File: config.mk
export PLATFORM = asap7
export DESIGN_NAME = roll_scheduler
export DESIGN_NICKNAME = d
export VERILOG_FILES = /design/src/rtl/roll_scheduler_pkg.sv /design/src/rtl/roll_scheduler_tick_divider.sv /design/src/rtl/roll_scheduler.sv
export SDC_FILE = /design/constraint.sdc
export NUM_CORES = 1
export LEC_CHECK = 0
export BUFFER_PORTS_ARGS = -buffer_cell BUFx2_ASAP7_75t_R
export CORE_ASPECT_RATIO = 1.1
export CORE_MARGIN = 1
export CORE_UTILIZATION = 55
export CORNER = BC
export CTS_CLUSTER_SIZE = 14
export DETAILED_ROUTE_END_ITERATION = 8
export MAX_ROUTING_LAYER = M5
export PLACE_DENSITY = 0.74
export SYNTH_ARGS = -nofsm -noshare
export SYNTH_HDL_FRONTEND = slang
export SYNTH_SLANG_ARGS = --single-unit
File: constraint.sdc
# times in ps, capacitances in fF
create_clock -name i_clk -period 1610 [get_ports i_clk]
set_input_delay 80.5 -clock i_clk [delete_from_list [all_inputs] [get_ports i_clk]]
set_output_delay 80.5 -clock i_clk [all_outputs]
set_load 1 [all_outputs]
File: src/rtl/roll_scheduler_pkg.sv
// Purpose : shared constants and state encoding for the rolling 7-segment sequencer.
// Latency : n/a (declarations only).
// Backpressure: n/a.
//
// Contents: CODE_W (character code width), CODE_BLANK (code that lights no segment),
// DEF_NUM_DIGITS (default digit count), state_t (IDLE / RUN).
package roll_pkg;

   localparam int CODE_W         = 5;
   localparam int CODE_BLANK     = 0;
   localparam int DEF_NUM_DIGITS = 8;

   typedef enum logic {
      IDLE = 1'b0,
      RUN  = 1'b1
   } state_t;

endpackage

File: src/rtl/roll_scheduler_tick_divider.sv
// Purpose : modulo-DIV counter emitting a one-cycle strobe at terminal count.
// Latency : o_tick is combinational from the count; first tick DIV cycles after clear.
// Backpressure: none; i_en pauses counting, i_clr forces count to 0 and masks the tick.
//
// Ports: i_clk, i_rst (async, active-high), i_clr (sync clear), i_en (count enable),
//        o_tick (high for the one cycle the count sits at DIV-1 while enabled).
module tick_divider #(
   parameter int DIV = 2
) (
   input  logic i_clk,
   input  logic i_rst,
   input  logic i_clr,
   input  logic i_en,
   output logic o_tick
);

   localparam int            CW   = (DIV > 1) ? $clog2(DIV) : 1;
   localparam logic [CW-1:0] TERM = CW'(DIV - 1);

   logic [CW-1:0] r_cnt;

   // A clear in the same cycle as terminal count wins, so a restart never
   // sees a stale strobe from the previous run.
   assign o_tick = i_en && !i_clr && (r_cnt == TERM);

   always_ff @(posedge i_clk or posedge i_rst) begin
      if (i_rst) begin
         r_cnt <= '0;
      end else if (i_clr) begin
         r_cnt <= '0;
      end else if (i_en) begin
         r_cnt <= (r_cnt == TERM) ? '0 : r_cnt + 1'b1;
      end
   end

endmodule

File: src/rtl/roll_scheduler.sv
// Purpose : holds a message of character codes and time-multiplexes it onto the digits,
//           scrolling the visible window one character per scroll period.
// Latency : o_an/o_code are registered, updating one cycle after the digit/offset change.
// Backpressure: none; writes accepted every cycle, start/stop sampled every cycle.
//
// Ports: i_clk, i_rst (async active-high); i_wr_en/i_wr_addr/i_wr_data message writes;
//        i_msg_len (sampled on start); i_start, i_stop (stop wins);
//        o_code (code for enabled digit), o_an (active-low one-hot), o_busy (RUN),
//        o_wrap (one-cycle pulse when the scroll offset returns to 0).
module roll_scheduler #(
   parameter int NUM_DIGITS  = roll_pkg::DEF_NUM_DIGITS,
   parameter int MSG_DEPTH   = 32,
   parameter int REFRESH_DIV = 100000,
   parameter int SCROLL_DIV  = 50000000,
   parameter int CODE_W      = roll_pkg::CODE_W,
   localparam int AW         = $clog2(MSG_DEPTH),
   localparam int IW         = $clog2(NUM_DIGITS)
) (
   input  logic                  i_clk,
   input  logic                  i_rst,
   input  logic                  i_wr_en,
   input  logic [AW-1:0]         i_wr_addr,
   input  logic [CODE_W-1:0]     i_wr_data,
   input  logic [AW:0]           i_msg_len,
   input  logic                  i_start,
   input  logic                  i_stop,
   output logic [CODE_W-1:0]     o_code,
   output logic [NUM_DIGITS-1:0] o_an,
   output logic                  o_busy,
   output logic                  o_wrap
);

   import roll_pkg::*;

   localparam logic [CODE_W-1:0] BLANK      = CODE_W'(CODE_BLANK);
   localparam logic [AW:0]       LEN_DIGITS = (AW+1)'(NUM_DIGITS);
   localparam logic [AW:0]       LEN_MAX    = (AW+1)'(MSG_DEPTH);
   localparam logic [IW-1:0]     IDX_LAST   = IW'(NUM_DIGITS - 1);

   state_t              r_state;
   state_t              w_state_nxt;
   logic                w_restart;
   logic                w_start_ok;
   logic                w_div_clr;
   logic                w_run;
   logic                w_scroll_en;
   logic                w_ref_tick;
   logic                w_scr_tick;
   logic [AW:0]         r_len_q;
   logic [AW:0]         w_len_m1;
   logic [AW-1:0]       r_offset;
   logic [IW-1:0]       r_idx;
   logic                r_load;
   logic                r_wrap;
   logic [AW:0]         w_p;
   logic [AW:0]         w_p_mod;
   logic [AW-1:0]       w_rd_addr;
   logic [CODE_W-1:0]   w_sel_code;
   logic [CODE_W-1:0]   r_mem [MSG_DEPTH];

   // ---------------- control FSM ----------------
   always_ff @(posedge i_clk or posedge i_rst) begin
      if (i_rst) begin
         r_state <= IDLE;
      end else begin
         r_state <= w_state_nxt;
      end
   end

   always_comb begin
      w_state_nxt = r_state;
      w_restart   = 1'b0;
      w_start_ok  = i_start && (i_msg_len != '0) && (i_msg_len <= LEN_MAX);
      if (i_stop) begin
         w_state_nxt = IDLE;
      end else if (w_start_ok) begin
         // Covers both IDLE->RUN and restart while already running.
         w_state_nxt = RUN;
         w_restart   = 1'b1;
      end
   end

   assign w_run       = (r_state == RUN);
   assign w_div_clr   = w_restart || i_stop || !w_run;
   // Short messages fit on the display, so the window never scrolls.
   assign w_scroll_en = w_run && (r_len_q >= LEN_DIGITS);

   tick_divider #(.DIV(REFRESH_DIV)) u_ref_div (
      .i_clk  (i_clk),
      .i_rst  (i_rst),
      .i_clr  (w_div_clr),
      .i_en   (w_run),
      .o_tick (w_ref_tick)
   );

   tick_divider #(.DIV(SCROLL_DIV)) u_scr_div (
      .i_clk  (i_clk),
      .i_rst  (i_rst),
      .i_clr  (w_div_clr),
      .i_en   (w_scroll_en),
      .o_tick (w_scr_tick)
   );

   // ---------------- digit index / scroll offset ----------------
   assign w_len_m1 = r_len_q - 1'b1;

   always_ff @(posedge i_clk or posedge i_rst) begin
      if (i_rst) begin
         r_len_q  <= '0;
         r_offset <= '0;
         r_idx    <= '0;
         r_load   <= 1'b0;
         r_wrap   <= 1'b0;
      end else begin
         // Output registers reload only when idx or offset just moved, so a
         // write to the displayed address cannot change a digit mid-slot.
         r_load <= w_restart || w_ref_tick || w_scr_tick;
         r_wrap <= 1'b0;
         if (w_restart) begin
            r_len_q  <= i_msg_len;
            r_offset <= '0;
            r_idx    <= '0;
         end else begin
            if (w_ref_tick) begin
               r_idx <= (r_idx == IDX_LAST) ? '0 : r_idx + 1'b1;
            end
            if (w_scr_tick) begin
               if ({1'b0, r_offset} == w_len_m1) begin
                  r_offset <= '0;
                  r_wrap   <= 1'b1;
               end else begin
                  r_offset <= r_offset + 1'b1;
               end
            end
         end
      end
   end

   // ---------------- message buffer ----------------
   always_ff @(posedge i_clk) begin
      if (i_wr_en) begin
         r_mem[i_wr_addr] <= i_wr_data;
      end
   end

   // ---------------- character select ----------------
   always_comb begin
      w_p        = {1'b0, r_offset} + (AW+1)'(r_idx);
      w_p_mod    = w_p;
      w_rd_addr  = '0;
      w_sel_code = BLANK;
      if (r_len_q >= LEN_DIGITS) begin
         // offset < len and idx < NUM_DIGITS <= len, so one subtraction wraps p.
         if (w_p >= r_len_q) begin
            w_p_mod = w_p - r_len_q;
         end
         w_rd_addr  = AW'(w_p_mod);
         w_sel_code = r_mem[w_rd_addr];
      end else if ((AW+1)'(r_idx) < r_len_q) begin
         w_rd_addr  = AW'(r_idx);
         w_sel_code = r_mem[w_rd_addr];
      end
   end

   // ---------------- registered outputs ----------------
   always_ff @(posedge i_clk or posedge i_rst) begin
      if (i_rst) begin
         o_an   <= '1;
         o_code <= BLANK;
      end else if (w_state_nxt == IDLE) begin
         o_an   <= '1;
         o_code <= BLANK;
      end else if (r_load) begin
         o_an   <= ~(NUM_DIGITS'(1) << r_idx);
         o_code <= w_sel_code;
      end
   end

   assign o_busy = w_run;
   assign o_wrap = r_wrap;

endmodule
; Word level (Yosys, flattened, before mapping)
; Memories as Yosys holds them, arrays and structs flattened.
; Index checks and enable logic that the tools add are counted.
; Widths: inputs -> output; s select.
[word_totals]
ramBits = 160
ff_bits = 73
word_cells = 76
n_memories = 1
out_inout_bits = 15
[op_classes]
n_lt_le_gt_ge = 4
addsub = 7
muxes = 29
n_eq_ne = 5
reduce_logical = 18
bitwise_logic = 1
n_shift = 1
[memory_table]
columns = memory, depth, width, rd, rd_clocked_by_memory_dff, wr, line_no
row1 = r_mem, 32, 5, 2, 0, 1, roll_scheduler.sv:59  ; logic [CODE_W-1:0] r_mem [MSG_DEPTH];
[ops]
columns = cell, count
row1 = $mux 26, 3
row2 = $mux 17, 3
row3 = $mux 5, 9
row4 = $add 26x1->26 const B, 1
row5 = $eq 26x26->1 const B, 1
row6 = $add 17x1->17 const B, 1
row7 = $eq 17x17->1 const B, 1
row8 = $mux 8, 2
row9 = $mux 1, 9
row10 = $mux 3, 3
row11 = $not 8->8, 1
row12 = $reduce_bool 2->1, 4
row13 = $shl 1x3->8 const A, 1
row14 = $logic_and 1x1->1, 7
row15 = $add 5x3->6, 1
row16 = $eq 5x6->1, 1
row17 = $ge 6x4->1 const B, 1
row18 = $ge 6x6->1, 1
row19 = $le 6x6->1 const B, 1
row20 = $lt 3x6->1, 1
row21 = $reduce_bool 6->1, 1
row22 = $sub 6x1->6 const B, 1
row23 = $add 5x1->5 const B, 1
row24 = $sub 5x5->5, 1
row25 = other kinds (5), 9

; Depth between registers and ports, before layout
; Gate-level depths: netlist of run 1.
[depth]
ltp_word = 12
depth_mapped = 21

; Cells and area by module
; From an unflattened synthesis of run 1, not the netlist that was laid out.
[unflattened]
hier_cells = 1646
hier_area_um2 = 210.871
[by_module_without_submodules]
columns = module, cells_per_inst, area_per_inst_um2, instances
row1 = roll_scheduler, 1390, 173.429, 1
row2 = tick_divider at u_scr_div, 144, 21.564, 1
row3 = tick_divider at u_ref_div, 112, 15.878, 1

; Least setup slack after synthesis of run 1
; OpenSTA, ideal clock, no wires.
[synth_timing]
path_type = flip-flop to flip-flop
startpoint = register r_idx[1]
endpoint = register o_code[4]
required_time_ps = 1595.0
stages_incl_launch_ff = 22
path_slack_ps = 1066.0
t_arrival_ps = 529.0
period_less_slack_ps = 544.0
setup_time_ps = 15.0
cell_sequence = DFFASRHQNx1 -> BUFx2 -> INVx1 -> BUFx2 -> FAx1 -> FAx1 -> INVx1 -> FAx1 -> INVx1 -> FAx1 -> OA211x2 -> OR3x1 -> OA21x2 -> BUFx2 -> NOR2x1 -> BUFx2 -> NAND2x1 -> BUFx2 -> OA33x2 -> AND3x1 -> OR4x1 -> OAI21x1
[synth_between]
elab_chain_len = 8
elab_cells_between_ends = 11
classes_between = 2 x add/sub / 2 x order compare / 6 x mux / 1 x memory
[synth_rtl]
columns = element, line_no
row1 = "start, declared", roll_scheduler.sv:52  ; logic [IW-1:0] r_idx;
row2 = "start signal, assigned", roll_scheduler.sv:125  ; r_idx <= (r_idx == IDX_LAST) ? '0 : r_idx + 1'b1;
row3 = $add 5x3->6, roll_scheduler.sv:148  ; w_p = {1'b0, r_offset} + (AW+1)'(r_idx);
row4 = $sub 5x5->5 / $ge 6x6->1 (equally long branches), "roll_scheduler.sv:155, roll_scheduler.sv:154"
row5 = $mux 5, roll_scheduler.sv:154  ; if (w_p >= r_len_q) begin
row6 = $mux 5, roll_scheduler.sv:152  ; if (r_len_q >= LEN_DIGITS) begin
row7 = $mem_v2 32x5, n/a
row8 = $mux 5 *, roll_scheduler.sv:152
row9 = $mux 5 *, roll_scheduler.sv:173  ; end else if (r_load) begin
row10 = $mux 5 *, roll_scheduler.sv:170  ; end else if (w_state_nxt == IDLE) begin
row11 = "end signal, assigned", roll_scheduler.sv:175  ; o_code <= w_sel_code;
row12 = "end, declared", roll_scheduler.sv:27  ; output logic [CODE_W-1:0] o_code,
; Mark *: on every way between the ends. The rest lies on a longest branch, timed or not. The select of a mux whose other input is x is not followed.
; A chain may end at the register's enable or synchronous reset.

; Final worst setup path of run 1
[layout_timing]
startpoint = register r_idx[1]
endpoint = register o_code[1]
; The elaborated chain is that of the path after synthesis.

==> results of run 1 <==
-- layout make-up --
class	instances	area (um^2)	area share
clock buffer	45	6.619	0.03579
clock inverter	5	0.2479	0.001340
inverter	52	2.289	0.01238
multi-input combinational	927	91.65	0.4956
sequential	233	74.33	0.4019
tap	136	3.966	0.02144
tie	73	3.193	0.01727
timing repair buffer	36	2.639	0.01427
-- registers in the layout (all words and copies together), names as in the netlist --
register         flops
o_an                 8
u_ref_div.r_cnt     17
o_busy               1
r_offset             5
r_load               1
r_len_q              6
r_mem              160
r_idx                3
o_code               5
u_scr_div.r_cnt     26
o_wrap               1
-- synth_stat cells, types with 17 or more instances --
master | count | area [um^2]
AND2x2 | 152 | 13.30
AND3x1 | 59 | 5.161
AO21x1 | 113 | 9.885
BUFx2 | 63 | 4.593
DFFASRHQNx1 | 73 | 27.67
DFFHQNx1 | 160 | 46.66
INVx1 | 52 | 2.274
NAND2x1 | 155 | 13.56
NOR2x1 | 86 | 7.523
OA21x2 | 128 | 13.06
OA33x2 | 23 | 3.353
OAI21x1 | 17 | 1.983
OR2x2 | 25 | 2.187
OR3x1 | 42 | 3.674
-- per-layer routing --
layer,wire length [um],share of wire,track usage
M2,1350,0.39,0.2593
M5,69,0.020,0.01672
M4,298,0.085,0.01816
M3,1773,0.51,0.2237
M6,0,0,-
M7,0,0,-
-- worst paths after layout --
kind / from / to / cells after the start
max: r_idx[1]$_DFFE_PP0P_ / o_code[1]$_DFFE_PP0P_ / 16
max reg2reg: r_idx[1]$_DFFE_PP0P_ / o_code[1]$_DFFE_PP0P_ / 16
min reg2reg: r_mem[10][1]$_DFFE_PP_ / r_mem[10][1]$_DFFE_PP_ / 2
min: i_rst / o_an[1]$_DFFE_PP1P_ / 2
max in group asynchronous: i_rst / o_an[4]$_DFFE_PP1P_ / 3
min in group i_clk: i_msg_len[3] / r_len_q[3]$_DFFE_PP0P_ / 2
-- power by group through the flow --
| stage | Clock, mW | Sequential (mW) | Combinational [mW] |
|---|---|---|---|
| global placement | 0 | 0.283 | 0.117 |
| floorplan | 0 | 0.276 | 0.111 |
| global route | 0.189 | 0.279 | 0.124 |
| finish | 0.181 | 0.278 | 0.119 |
| CTS | 0.181 | 0.277 | 0.118 |
| detailed placement | 0 | 0.282 | 0.118 |
-- through the flow --
step / setup WS (ps) / utilization / cell area, um^2 / hold WS (ps) / power [mW]
floorplan: 1066 / - / 176.0 / 43.32 / 0.3875
global placement: 926.0 / 0.5757 / 178.1 / 44.13 / 0.3997
detailed placement: 909.9 / 0.5757 / 178.1 / 44.52 / 0.4004
CTS: 906.9 / 0.5979 / 184.9 / 6.342 / 0.5772
global route: 872.7 / 0.5979 / 184.9 / 6.100 / 0.5919
finish: 893.4 / 0.5979 / 184.9 / 10.23 / 0.5769
-- cell families after synthesis --
logic type | count (synthesis) | synth area share
xor gates and xnor gates | 26 | 0.02420
DFF | 233 | 0.4299
and+or+nand+nor | 558 | 0.2880
other | 1 | 0.0002530
AOI/OAI and AO/OA | 336 | 0.2105
adders and majority gates | 7 | 0.007421
buffers and inverters | 115 | 0.03972
-- critical path: stages, from the launching register on --
cell,delay [ps]
DFFASRHQNx1,83
INVx1,64
FAx1,41
FAx1,72
INVx1,19
FAx1,21
INVx1,13
FAx1,34
AND5x1,33
OR3x1,25
NOR3x1,47
NOR2x1,70
NAND2x1,59
OA33x2,43
OA211x2,28
AO221x1,22
OAI21x1,9
==> summary.md, run 1 <==
| Metric | Value |
|---|---|
| Largest net degree at the start of global routing | `73` |
| Worst min path class | `in -> async` |
| Htree depth | `1` |
| Initial Utilization | `0.5589` |
| Sequential share of power | `0.481` |
| Root buf cell | `BUFx4` |
| Mean number of vias per cell | `around 7.6` |
| Critical path startpoint category | `register` |
| Final Hold Fails | `0` |
| # DRC | `0` |
| Final min period | `716.6 ps` |
| Final ANT Viol Nets | `0` |
| Nets@finish | `1377` |
| Post-Syn Area | `~170 um^2` |
| Post-synthesis sequential area ratio | `0.4299` |
| Clock transition at path regs | `between 10 and 15 ps` |
| Post-CTS setup repair buffer count | `0` |
| CTS tree | `built` |
| Pre-antenna DRT Iters | `4` |
| PostCTS Resize Cnt | `0` |
| HPWL after DPL | `2378 um` |
| Non-Filler Instances | `approximately 1.5k` |
| Worst Tran Pin Value | `around 230 ps` |
| Internal Pwr Total | `roughly 0.42 mW` |
| Most frequent cells in the layout | `160 x DFFHQNx1, 155 x NAND2x1, 152 x AND2x2` |
| Clock sinks | `233` |
| FF-to-FF setup slack | `893 ps` |
| FFs w/ async S/R, synth | `0.3133` |
| Cells after DPL | `~1.5k` |
| Fin Setup TNS | `0 ps` |
| Iter 0 DRT Violations | `~380` |
| Max cap viols | `0` |
| Sw frac | `0.2641` |
| RSZ-0062 raised after global routing | `false` |
| Final WL | `3492 um` |
| Global Route Usage Sum | `0.1391` |
| Critical path capture point type | `register` |
| Worst-Skew Late Latency | `75 ps` |
| Area delta synth->final | `6.966%` |
| Primary FF master, synth | `DFFHQNx1` |
| Post-synthesis register bit count | `between 200 and 250` |
| FMAX | `about 1.4 GHz` |
| Synthesized instance count | `about 1.3k` |
| Sw power | `approximately 0.15 mW` |
| Syn avg cell area | `0.1355 um^2` |
| I/O pins | `36` |
| Power per cell area | `3119 mW/mm^2` |
| Worst path arrival time | `between 700 and 800 ps` |
| Share of cells above drive strength 1 | `0.3428` |
| Worst Skew | `slightly below 6 ps` |
| Post-synthesis cell type count | `37` |
| Die W | `around 19 um` |
| Clk pwr share | `0.313` |
| Final Setup Violations | `0` |
| DR vias | `about 12k` |
| Die area | `about 390 um^2` |
| Port Buffers | `35` |
| # hold bufs at CTS | `0` |
| Vias in the first global route | `roughly 10k` |
| Logic pwr share | `0.206` |
| RD Place Congestion | `around 0.65` |
| WP data required | `~1700 ps` |
| Peak VDD IR | `0.0007717 V` |
| Routed WL per cell | `2.317 um` |
| Setup CP Type | `reg -> reg` |
| Placement row count | `68` |
| Total core area | `about 310 um^2` |
| Status | `complete, no violations` |
| Diode count | `0` |
| Die Ht | `between 20 and 25 um` |
| Max Slew Vio Count | `0` |
| Fillers | `1618` |
| Overflow after GRT | `0` |
| Pleak | `between 100 and 150 nW` |
| CTS max path bufs | `3` |
| Leading cell type in the layout, fill and taps excluded | `DFFHQNx1` |
| Period utilization | `0.4451` |
| CP max FO | `20` |
| Num CTS Buffers | `28` |
| Synthesis Warnings | `1` |
| Slew HR | `0.2679` |
| First-pass GRT wire length | `around 5500 um` |
(Power assumes the default switching activity.)
==> run 2: changes to the inputs <==
Settings changed: ABC_AREA set to 1.
Clock period 1610 ps to 750 ps, I/O delays scaled along.
==> run 2 against run 1 <==
Compared with the run above:
- via count is 13% higher
- count of clock-buffer cells in the layout is 2 lower
- critical path depth is 1 higher
- hold slack worse by 5.6 ps
- global-route usage hardly changed
- total power grew to 3.5 times the previous value
- critical path type unchanged
- critical endpoint is now o_code[0]$_DFFE_PP0P_
- largest cell class unchanged
==> summary.md, run 2 <==
| Metric | Value |
|---|---|
| Status | `complete, no violations` |
| Area delta synth->final | `6.956%` |
| FF-to-FF setup slack | `around 160 ps` |
| Max Slew Vio Count | `0` |
| # DRC | `0` |
| Synthesis Warnings | `1` |
| Primary FF master, synth | `DFFHQNx1` |
| Largest net degree at the start of global routing | `61` |
| Worst R2R End | `o_code[0]$_DFFE_PP0P_` |
| Iter 0 DRT Violations | `approximately 230` |
| FMAX | `between 1.5 and 2 GHz` |
| Fillers | `roughly 1.9k` |
| Die Ht | `21.57 um` |
| RSZ-0062 raised after global routing | `false` |
| Critical path startpoint category | `register` |
| FF/Latch Area | `~74 um^2` |
| Area contributors post-synth | `DFFHQNx1 24%, DFFASRHQNx1 14%, NOR2x1 9.8%` |
| Largest regs | `r_mem (160), u_scr_div.r_cnt (26), u_ref_div.r_cnt (17)` |
| Post-synth top cells | `214 x NOR2x1, 185 x INVx1, 160 x DFFHQNx1, 157 x NAND2x1, 141 x OAI21x1` |
| Post-synthesis sequential area ratio | `0.3880` |
| Most frequent cells in the layout | `213 x NOR2x1, 184 x INVx1, 160 x DFFHQNx1` |
| M2 WL | `between 1000 and 1500 um` |
| Post-Syn Area | `around 190 um^2` |
| Worst r2r src | `r_idx[1]$_DFFE_PP0P_` |
| Peak VDD IR | `0.003408 V` |
| Global Route Usage Sum | `0.1396` |
| Biggest register | `r_mem` |
| Diode count | `0` |
| Final Setup Violations | `0` |
| Syn avg cell area | `~0.13 um^2` |
| Synthesized instance count | `approximately 1.5k` |
| DR vias | `about 13k` |
| I/O pins | `36` |
| Vias in the first global route | `around 12k` |
| FFs w/ async S/R, synth | `0.3133` |
| CP delay by family, top | `simple AND/OR/NAND/NOR gates` |
| Pre-antenna DRT Iters | `3` |
| Root buf cell | `BUFx4` |
| Synth top area share | `0.2435` |
| PostCTS Resize Cnt | `0` |
| Final min period | `592.2 ps` |
| M4 routed WL | `approximately 280 um` |
| Share of cells above drive strength 1 | `0.1731` |
| Critical path capture point type | `register` |
| Final WL | `roughly 3700 um` |
| Htree depth | `1` |
| Pleak | `between 100 and 150 nW` |
| Setup CP Type | `reg -> reg` |
| Sequential share of power | `0.293` |
| Worst-path cell chain | `INVx1, FAx1, INVx1, FAx1, FAx1, INVx1, FAx1, OAI21x1, AOI21x1, NAND2x1, NAND2x2, OAI21x1, AOI21x1, OAI21x1, NAND3x1, AOI21x1, OAI21x1` |
| M3 Wirelength | `~2000 um` |
| Count leader, synth | `NOR2x1` |
| Routed WL per cell | `roughly 2.1 um` |
| Worst path max stage delay | `96 ps` |
| Internal Pwr Total | `~1.1 mW` |
| Critical path launch point | `r_idx[1]$_DFFE_PP0P_` |
| Nets@finish | `approximately 1.6k` |
| CTS tree | `built` |
| Overflow after GRT | `0` |
| WP data required | `~810 ps` |
| Area leader, netlist | `DFFHQNx1` |
| Sw power | `between 0.9 and 1 mW` |
| R2R cell count | `17` |
| Worst min path class | `in -> reg` |
| Hold_ws | `about 4.6 ps` |
| Die W | `roughly 20 um` |
| Num CTS Buffers | `27` |
| Fin Setup TNS | `0 ps` |
| Clk pwr share | `0.189` |
| First-pass GRT wire length | `just under 6000 um` |
| Sw frac | `0.4478` |
| Die area | `roughly 430 um^2` |
| Overall Power | `a little over 2 mW` |
| Total core area | `around 350 um^2` |
| Power per cell area | `roughly 9800 mW/mm^2` |
| CP max FO | `34` |
| Post-synthesis register bit count | `~230` |
| Max reg flops | `between 150 and 200` |
| Worst Tran Pin Value | `about 200 ps` |
| Final ANT Viol Nets | `0` |
| Clock sinks | `between 200 and 250` |
| Period utilization | `0.7896` |
| Worst-Skew Late Latency | `73 ps` |
| Max cap viols | `0` |
| Port Buffers | `35` |
| Multi-input gate area | `a little over 100 um^2` |
| Buf+Inv Stages, Crit Path | `3` |
| Crit-path slowest cell | `NAND2x2` |
| Placement row count | `roughly 70` |
| Logic pwr share | `0.518` |
| Post-synthesis cell type count | `39` |
| WP depth | `17` |
| CTS max path bufs | `3` |
| RD Place Congestion | `around 0.64` |
| Final Hold Fails | `0` |
| Mean number of vias per cell | `approximately 7.3` |
| Worst Setup EP | `o_code[0]$_DFFE_PP0P_` |
| Initial Utilization | `0.5547` |
| Worst path arrival time | `651 ps` |
| Worst Skew | `between 5 and 6 ps` |
| Slew HR | `0.3766` |
| Leading cell type in the layout, fill and taps excluded | `NOR2x1` |
| Clock transition at path regs | `about 13 ps` |
| HPWL after DPL | `approximately 2600 um` |
-- run 2: cell types whose count changed in the layout (fill, tap and decap cells not counted), moves of 12 or more --
cell / before / now
AND2x2: 152 / 23
AO22x1: 0 / 21
AOI21x1: 4 / 106
BUFx2: 44 / 65
INVx1: 55 / 184
NOR2x1: 86 / 213
OA21x2: 128 / 109
OA222x2: 12 / 0
OA33x2: 23 / 0
OAI21x1: 17 / 141
OR2x2: 25 / 1
OR3x1: 42 / 2
-- run 2: cell type report --
type	count	area share
multi-input cells	1016	0.5024
repair buffers	67	0.02491
flip-flops and latches	233	0.3628
inverters	191	0.04134
tie cells	73	0.01558
clock inverters	6	0.002064
clock buffers	43	0.03046
well taps	144	0.02049
-- run 2: timing repair --
action,in CTS,in global routing
hold buffers,24,1
endpoints found under the setup margin,0,0
endpoints found under the hold margin,42,4
setup buffers,0,0
-- run 2: metrics by stage --
step           instance area (um^2)  instances  setup WS (ps)    util
3_5_place_dp                  196.4       1699          168.0  0.5687
5_1_grt                       204.9       1773          134.5  0.5933
6_report                      204.9       1773          157.8  0.5933
2_1_floorplan                 194.7       1586          302.3       -
3_3_place_gp                  196.4       1699          173.6  0.5687
4_1_cts                       204.8       1772          164.6  0.5930
-- run 2: per-layer routing --
metal  GRT usage  vias up  share of wire
M7             -        -              0
M6             -        0              0
M5       0.01577        0          0.017
M4       0.01386       59          0.076
M3        0.2321      588           0.52
M2        0.2553     7286           0.38
M1             -     5072              -
-- run 2: logic make-up (layout without fill, tap and decap cells) --
family	count (synthesis)	after routing	synth area share
adder cells (fa/ha/maj)	5	5	0.005328
XOR/XNOR	11	11	0.009209
flip-flops	233	233	0.3880
AND/OR/NAND/NOR	494	494	0.2346
buffers and inverters	264	307	0.07474
other	1	73	0.0002283
AO/OA/AOI/OAI	506	506	0.2878
-- run 2: worst min-delay path by stage --
stage               depth (start not counted)                       startpoint                               to  slack, ps
detailed placement                          1              o_an[7]$_DFFE_PP1P_              o_an[7]$_DFFE_PP1P_         40
global route                                4                     i_msg_len[5]           r_len_q[5]$_DFFE_PP0P_          1
global placement                            1  u_scr_div.r_cnt[23]$_DFFE_PP0P_  u_scr_div.r_cnt[23]$_DFFE_PP0P_         39
finish                                      2                     i_wr_data[3]           r_mem[12][3]$_DFFE_PP_          5
floorplan                                   1  u_scr_div.r_cnt[23]$_DFFE_PP0P_  u_scr_div.r_cnt[23]$_DFFE_PP0P_         38
CTS                                         2                     i_wr_data[3]           r_mem[14][3]$_DFFE_PP_          1
-- run 2: power by group through the flow --
stage | combinational (mW) | sequential [mW] | clock [mW]
floorplan | 0.960 | 0.591 | 0
global placement | 1.03 | 0.603 | 0
detailed placement | 1.04 | 0.603 | 0
CTS | 1.04 | 0.591 | 0.385
global route | 1.09 | 0.595 | 0.400
finish | 1.05 | 0.590 | 0.382
-- run 2: worst register-to-register path, stage by stage, from the launching register on --
cell	delay, ps
DFFASRHQNx1	60
INVx1	27
FAx1	63
INVx1	32
FAx1	27
FAx1	22
INVx1	13
FAx1	31
OAI21x1	20
AOI21x1	27
NAND2x1	51
NAND2x2	99
OAI21x1	45
AOI21x1	15
OAI21x1	11
NAND3x1	15
AOI21x1	13
OAI21x1	10
==> run 3: changes to the inputs <==
Clock period 750 ps to 560 ps, I/O delays scaled along.
==> run 3 against run 2 <==
Compared with the run above:
- design area is 1.4% higher
- count of clock-buffer cells in the layout up 7
- total power rose by 37%
- first-iteration DRC count decreased by 14%
- routed wire length up 0.78%
- die area did not move
- highest routed layer unchanged
- maximum frequency is 13% higher
- largest cell class unchanged
- clock skew rose by 1.8 ps
- flip-flop and latch count did not move
- utilization grew 0.82 points
- sequential power increased by 34%
- critical path depth increased by 3
==> summary.md, run 3 (synthesis results as in run 2) <==
| Metric | Value |
|---|---|
| Fin Setup TNS | `0 ps` |
| Final min period | `around 520 ps` |
| Worst r2r src | `r_idx[1]$_DFFE_PP0P_` |
| Period utilization | `0.9331` |
| Worst min path class | `in -> reg` |
| R2R cell count | `20` |
| Iter 0 DRT Violations | `approximately 190` |
| GRT busiest layer | `M2` |
| Largest net degree at the start of global routing | `66` |
| Worst Tran Pin Value | `between 150 and 200 ps` |
| Status | `complete, no violations` |
| I/O pins | `36` |
| Area delta synth->final | `8.440%` |
| CTS tree | `built` |
| M4 routed WL | `295 um` |
| Worst path arrival time | `about 580 ps` |
| M2 WL | `about 1500 um` |
| M3 Wirelength | `approximately 1900 um` |
| Most used cell, CP | `AOI21x1` |
| Worst-Skew Late Latency | `around 76 ps` |
| Largest regs | `r_mem (160), u_scr_div.r_cnt (26), u_ref_div.r_cnt (17)` |
| Die area | `about 430 um^2` |
| Pleak | `approximately 110 nW` |
| Max Slew Vio Count | `0` |
| Max cap viols | `0` |
| Total core area | `345.4 um^2` |
| Die W | `slightly below 20 um` |
| Clock transition at path regs | `13 ps` |
| Leading cell type in the layout, fill and taps excluded | `NOR2x1` |
| WP data required | `618 ps` |
| FF-to-FF setup slack | `between 30 and 40 ps` |
| Routed WL per cell | `about 2.1 um` |
| Final ANT Viol Nets | `0` |
| Global Route Usage Sum | `0.1399` |
| Clock sinks | `approximately 230` |
| Crit-path slowest cell | `FAx1` |
| Final Setup Violations | `0` |
| Critical path launch point | `r_idx[1]$_DFFE_PP0P_` |
| Port Buffers | `35` |
| # DRC | `0` |
| Worst path max stage delay | `about 69 ps` |
| Pre-antenna DRT Iters | `4` |
| Mean number of vias per cell | `around 7.2` |
| RSZ-0062 raised after global routing | `false` |
| Die Ht | `~22 um` |
| Power per cell area | `between 10000 and 15000 mW/mm^2` |
| Overflow after GRT | `0` |
| CP max FO | `34` |
| Critical path capture point type | `register` |
| Worst Skew | `approximately 7.1 ps` |
| Max reg flops | `160` |
| Post-CTS setup repair buffer count | `0` |
| FMAX | `between 1.5 and 2 GHz` |
| Htree depth | `1` |
| HPWL after DPL | `around 2700 um` |
| Diode count | `0` |
| Final WL | `between 3000 and 4000 um` |
| Worst Setup EP | `o_code[1]$_DFFE_PP0P_` |
| Peak VDD IR | `0.006477 V` |
| Num CTS Buffers | `28` |
| Final Hold Fails | `0` |
| RD Place Congestion | `roughly 0.65` |
| Critical path startpoint category | `register` |
| First-pass GRT wire length | `5970 um` |
| CTS max path bufs | `3` |
| Share of cells above drive strength 1 | `0.1850` |
| Nets@finish | `roughly 1.7k` |
| Setup CP Type | `reg -> reg` |
| DR vias | `approximately 13k` |
| Cells after DPL | `between 1.5k and 2k` |
| Vias in the first global route | `11.99k` |
| Worst R2R End | `o_code[1]$_DFFE_PP0P_` |
| Root buf cell | `BUFx4` |
| Slew HR | `0.4175` |
| Initial Utilization | `0.5547` |
| M3 GRT Util | `0.2332` |
| Non-Filler Instances | `~1.8k` |
| GR Util M4 | `0.01884` |
| Worst-path cell chain | `INVx1, FAx1, FAx1, INVx1, FAx1, INVx1, FAx1, OAI21x1, AOI21x1, INVx3, NAND2x2, NAND2x2, BUFx6f, AOI21x1, OAI21x1, NAND2x1, AOI21x1, AOI21x1, AOI21x1, OAI21x1` |
| Finished Core Util | `0.6015` |
| Overall Power | `between 2 and 3 mW` |
| PostCTS Resize Cnt | `0` |
| Placement row count | `roughly 70` |
| Biggest register | `r_mem` |
| Most frequent cells in the layout | `213 x NOR2x1, 185 x INVx1, 160 x DFFHQNx1` |
| M2 Usage GRT | `0.2514` |
| Hold_ws | `between 1.5 and 2 ps` |
==> run 3: cell types whose count changed in the layout (fill, tap and decap cells not counted) <==
| cell | previous run | this run |
|---|---|---|
| BUFx4f | 7 | 9 |
| BUFx3 | 6 | 15 |
| INVx3 | 6 | 1 |
| INVx5 | 0 | 1 |
| BUFx2 | 65 | 75 |
| BUFx8 | 24 | 26 |
| BUFx5 | 2 | 3 |
| BUFx12 | 1 | 3 |
| INVx1 | 184 | 185 |
| BUFx6f | 2 | 5 |
| INVx2 | 7 | 6 |
==> run 3: critical path: cells and delay by family (launching register included) <==
kind / cells / cell delay (ps)
flops: 1 / 59
fa+ha+maj: 4 / 149
compound gates: 8 / 120
buf+inv: 5 / 96
simple gates: 3 / 56
==> run 3: power breakdown <==
part	leakage (nW)	total, mW	switching [mW]	internal, mW
registers	31.5	0.790	0.0804	0.710
logic	74.3	1.41	0.910	0.498
clock network	6.31	0.560	0.232	0.328
total	112	2.76	1.22	1.54
==> run 3: per-layer routing <==
layer | up-vias | share of wire
M2 | 7245 | 0.39
M5 | 0 | 0.016
M4 | 64 | 0.079
M1 | 5120 | -
M3 | 548 | 0.52
M6 | 0 | 0
M7 | - | 0
==> run 3: worst min-delay path by stage <==
stage	startpoint	to	slack, ps	depth (start not counted)
detailed placement	o_an[2]$_DFFE_PP1P_	o_an[2]$_DFFE_PP1P_	39	1
finish	i_wr_data[1]	r_mem[15][1]$_DFFE_PP_	2	3
global route	i_wr_data[1]	r_mem[15][1]$_DFFE_PP_	0.3	3
floorplan	i_msg_len[5]	r_len_q[5]$_DFFE_PP0P_	31	1
global placement	u_scr_div.r_cnt[23]$_DFFE_PP0P_	u_scr_div.r_cnt[23]$_DFFE_PP0P_	39	1
CTS	i_wr_data[4]	r_mem[21][4]$_DFFE_PP_	2	3
==> run 3: final cells by class <==
class / count / area [um^2]
sequential: 233 / 74.33
tie: 73 / 3.193
timing repair buffer: 89 / 7.071
fill: 1797 / 137.6
multi-input combinational: 1016 / 102.9
clock inverter: 2 / 0.1458
clock buffer: 50 / 7.392
tap: 144 / 4.199
inverter: 191 / 8.471
==> run 3: repair_timing <==
action                     4_1_cts  5_1_grt
hold buffers                    32        2
hold endpoints to repair        98        9
setup endpoints to repair        0        0
==> run 3: through the flow <==
step	setup slack (ps)	cell area (um^2)
2_1_floorplan	112.3	194.7
3_5_place_dp	52.67	197.7
5_1_grt	19.16	207.7
3_3_place_gp	60.23	197.7
4_1_cts	47.32	207.6
6_report	37.47	207.7
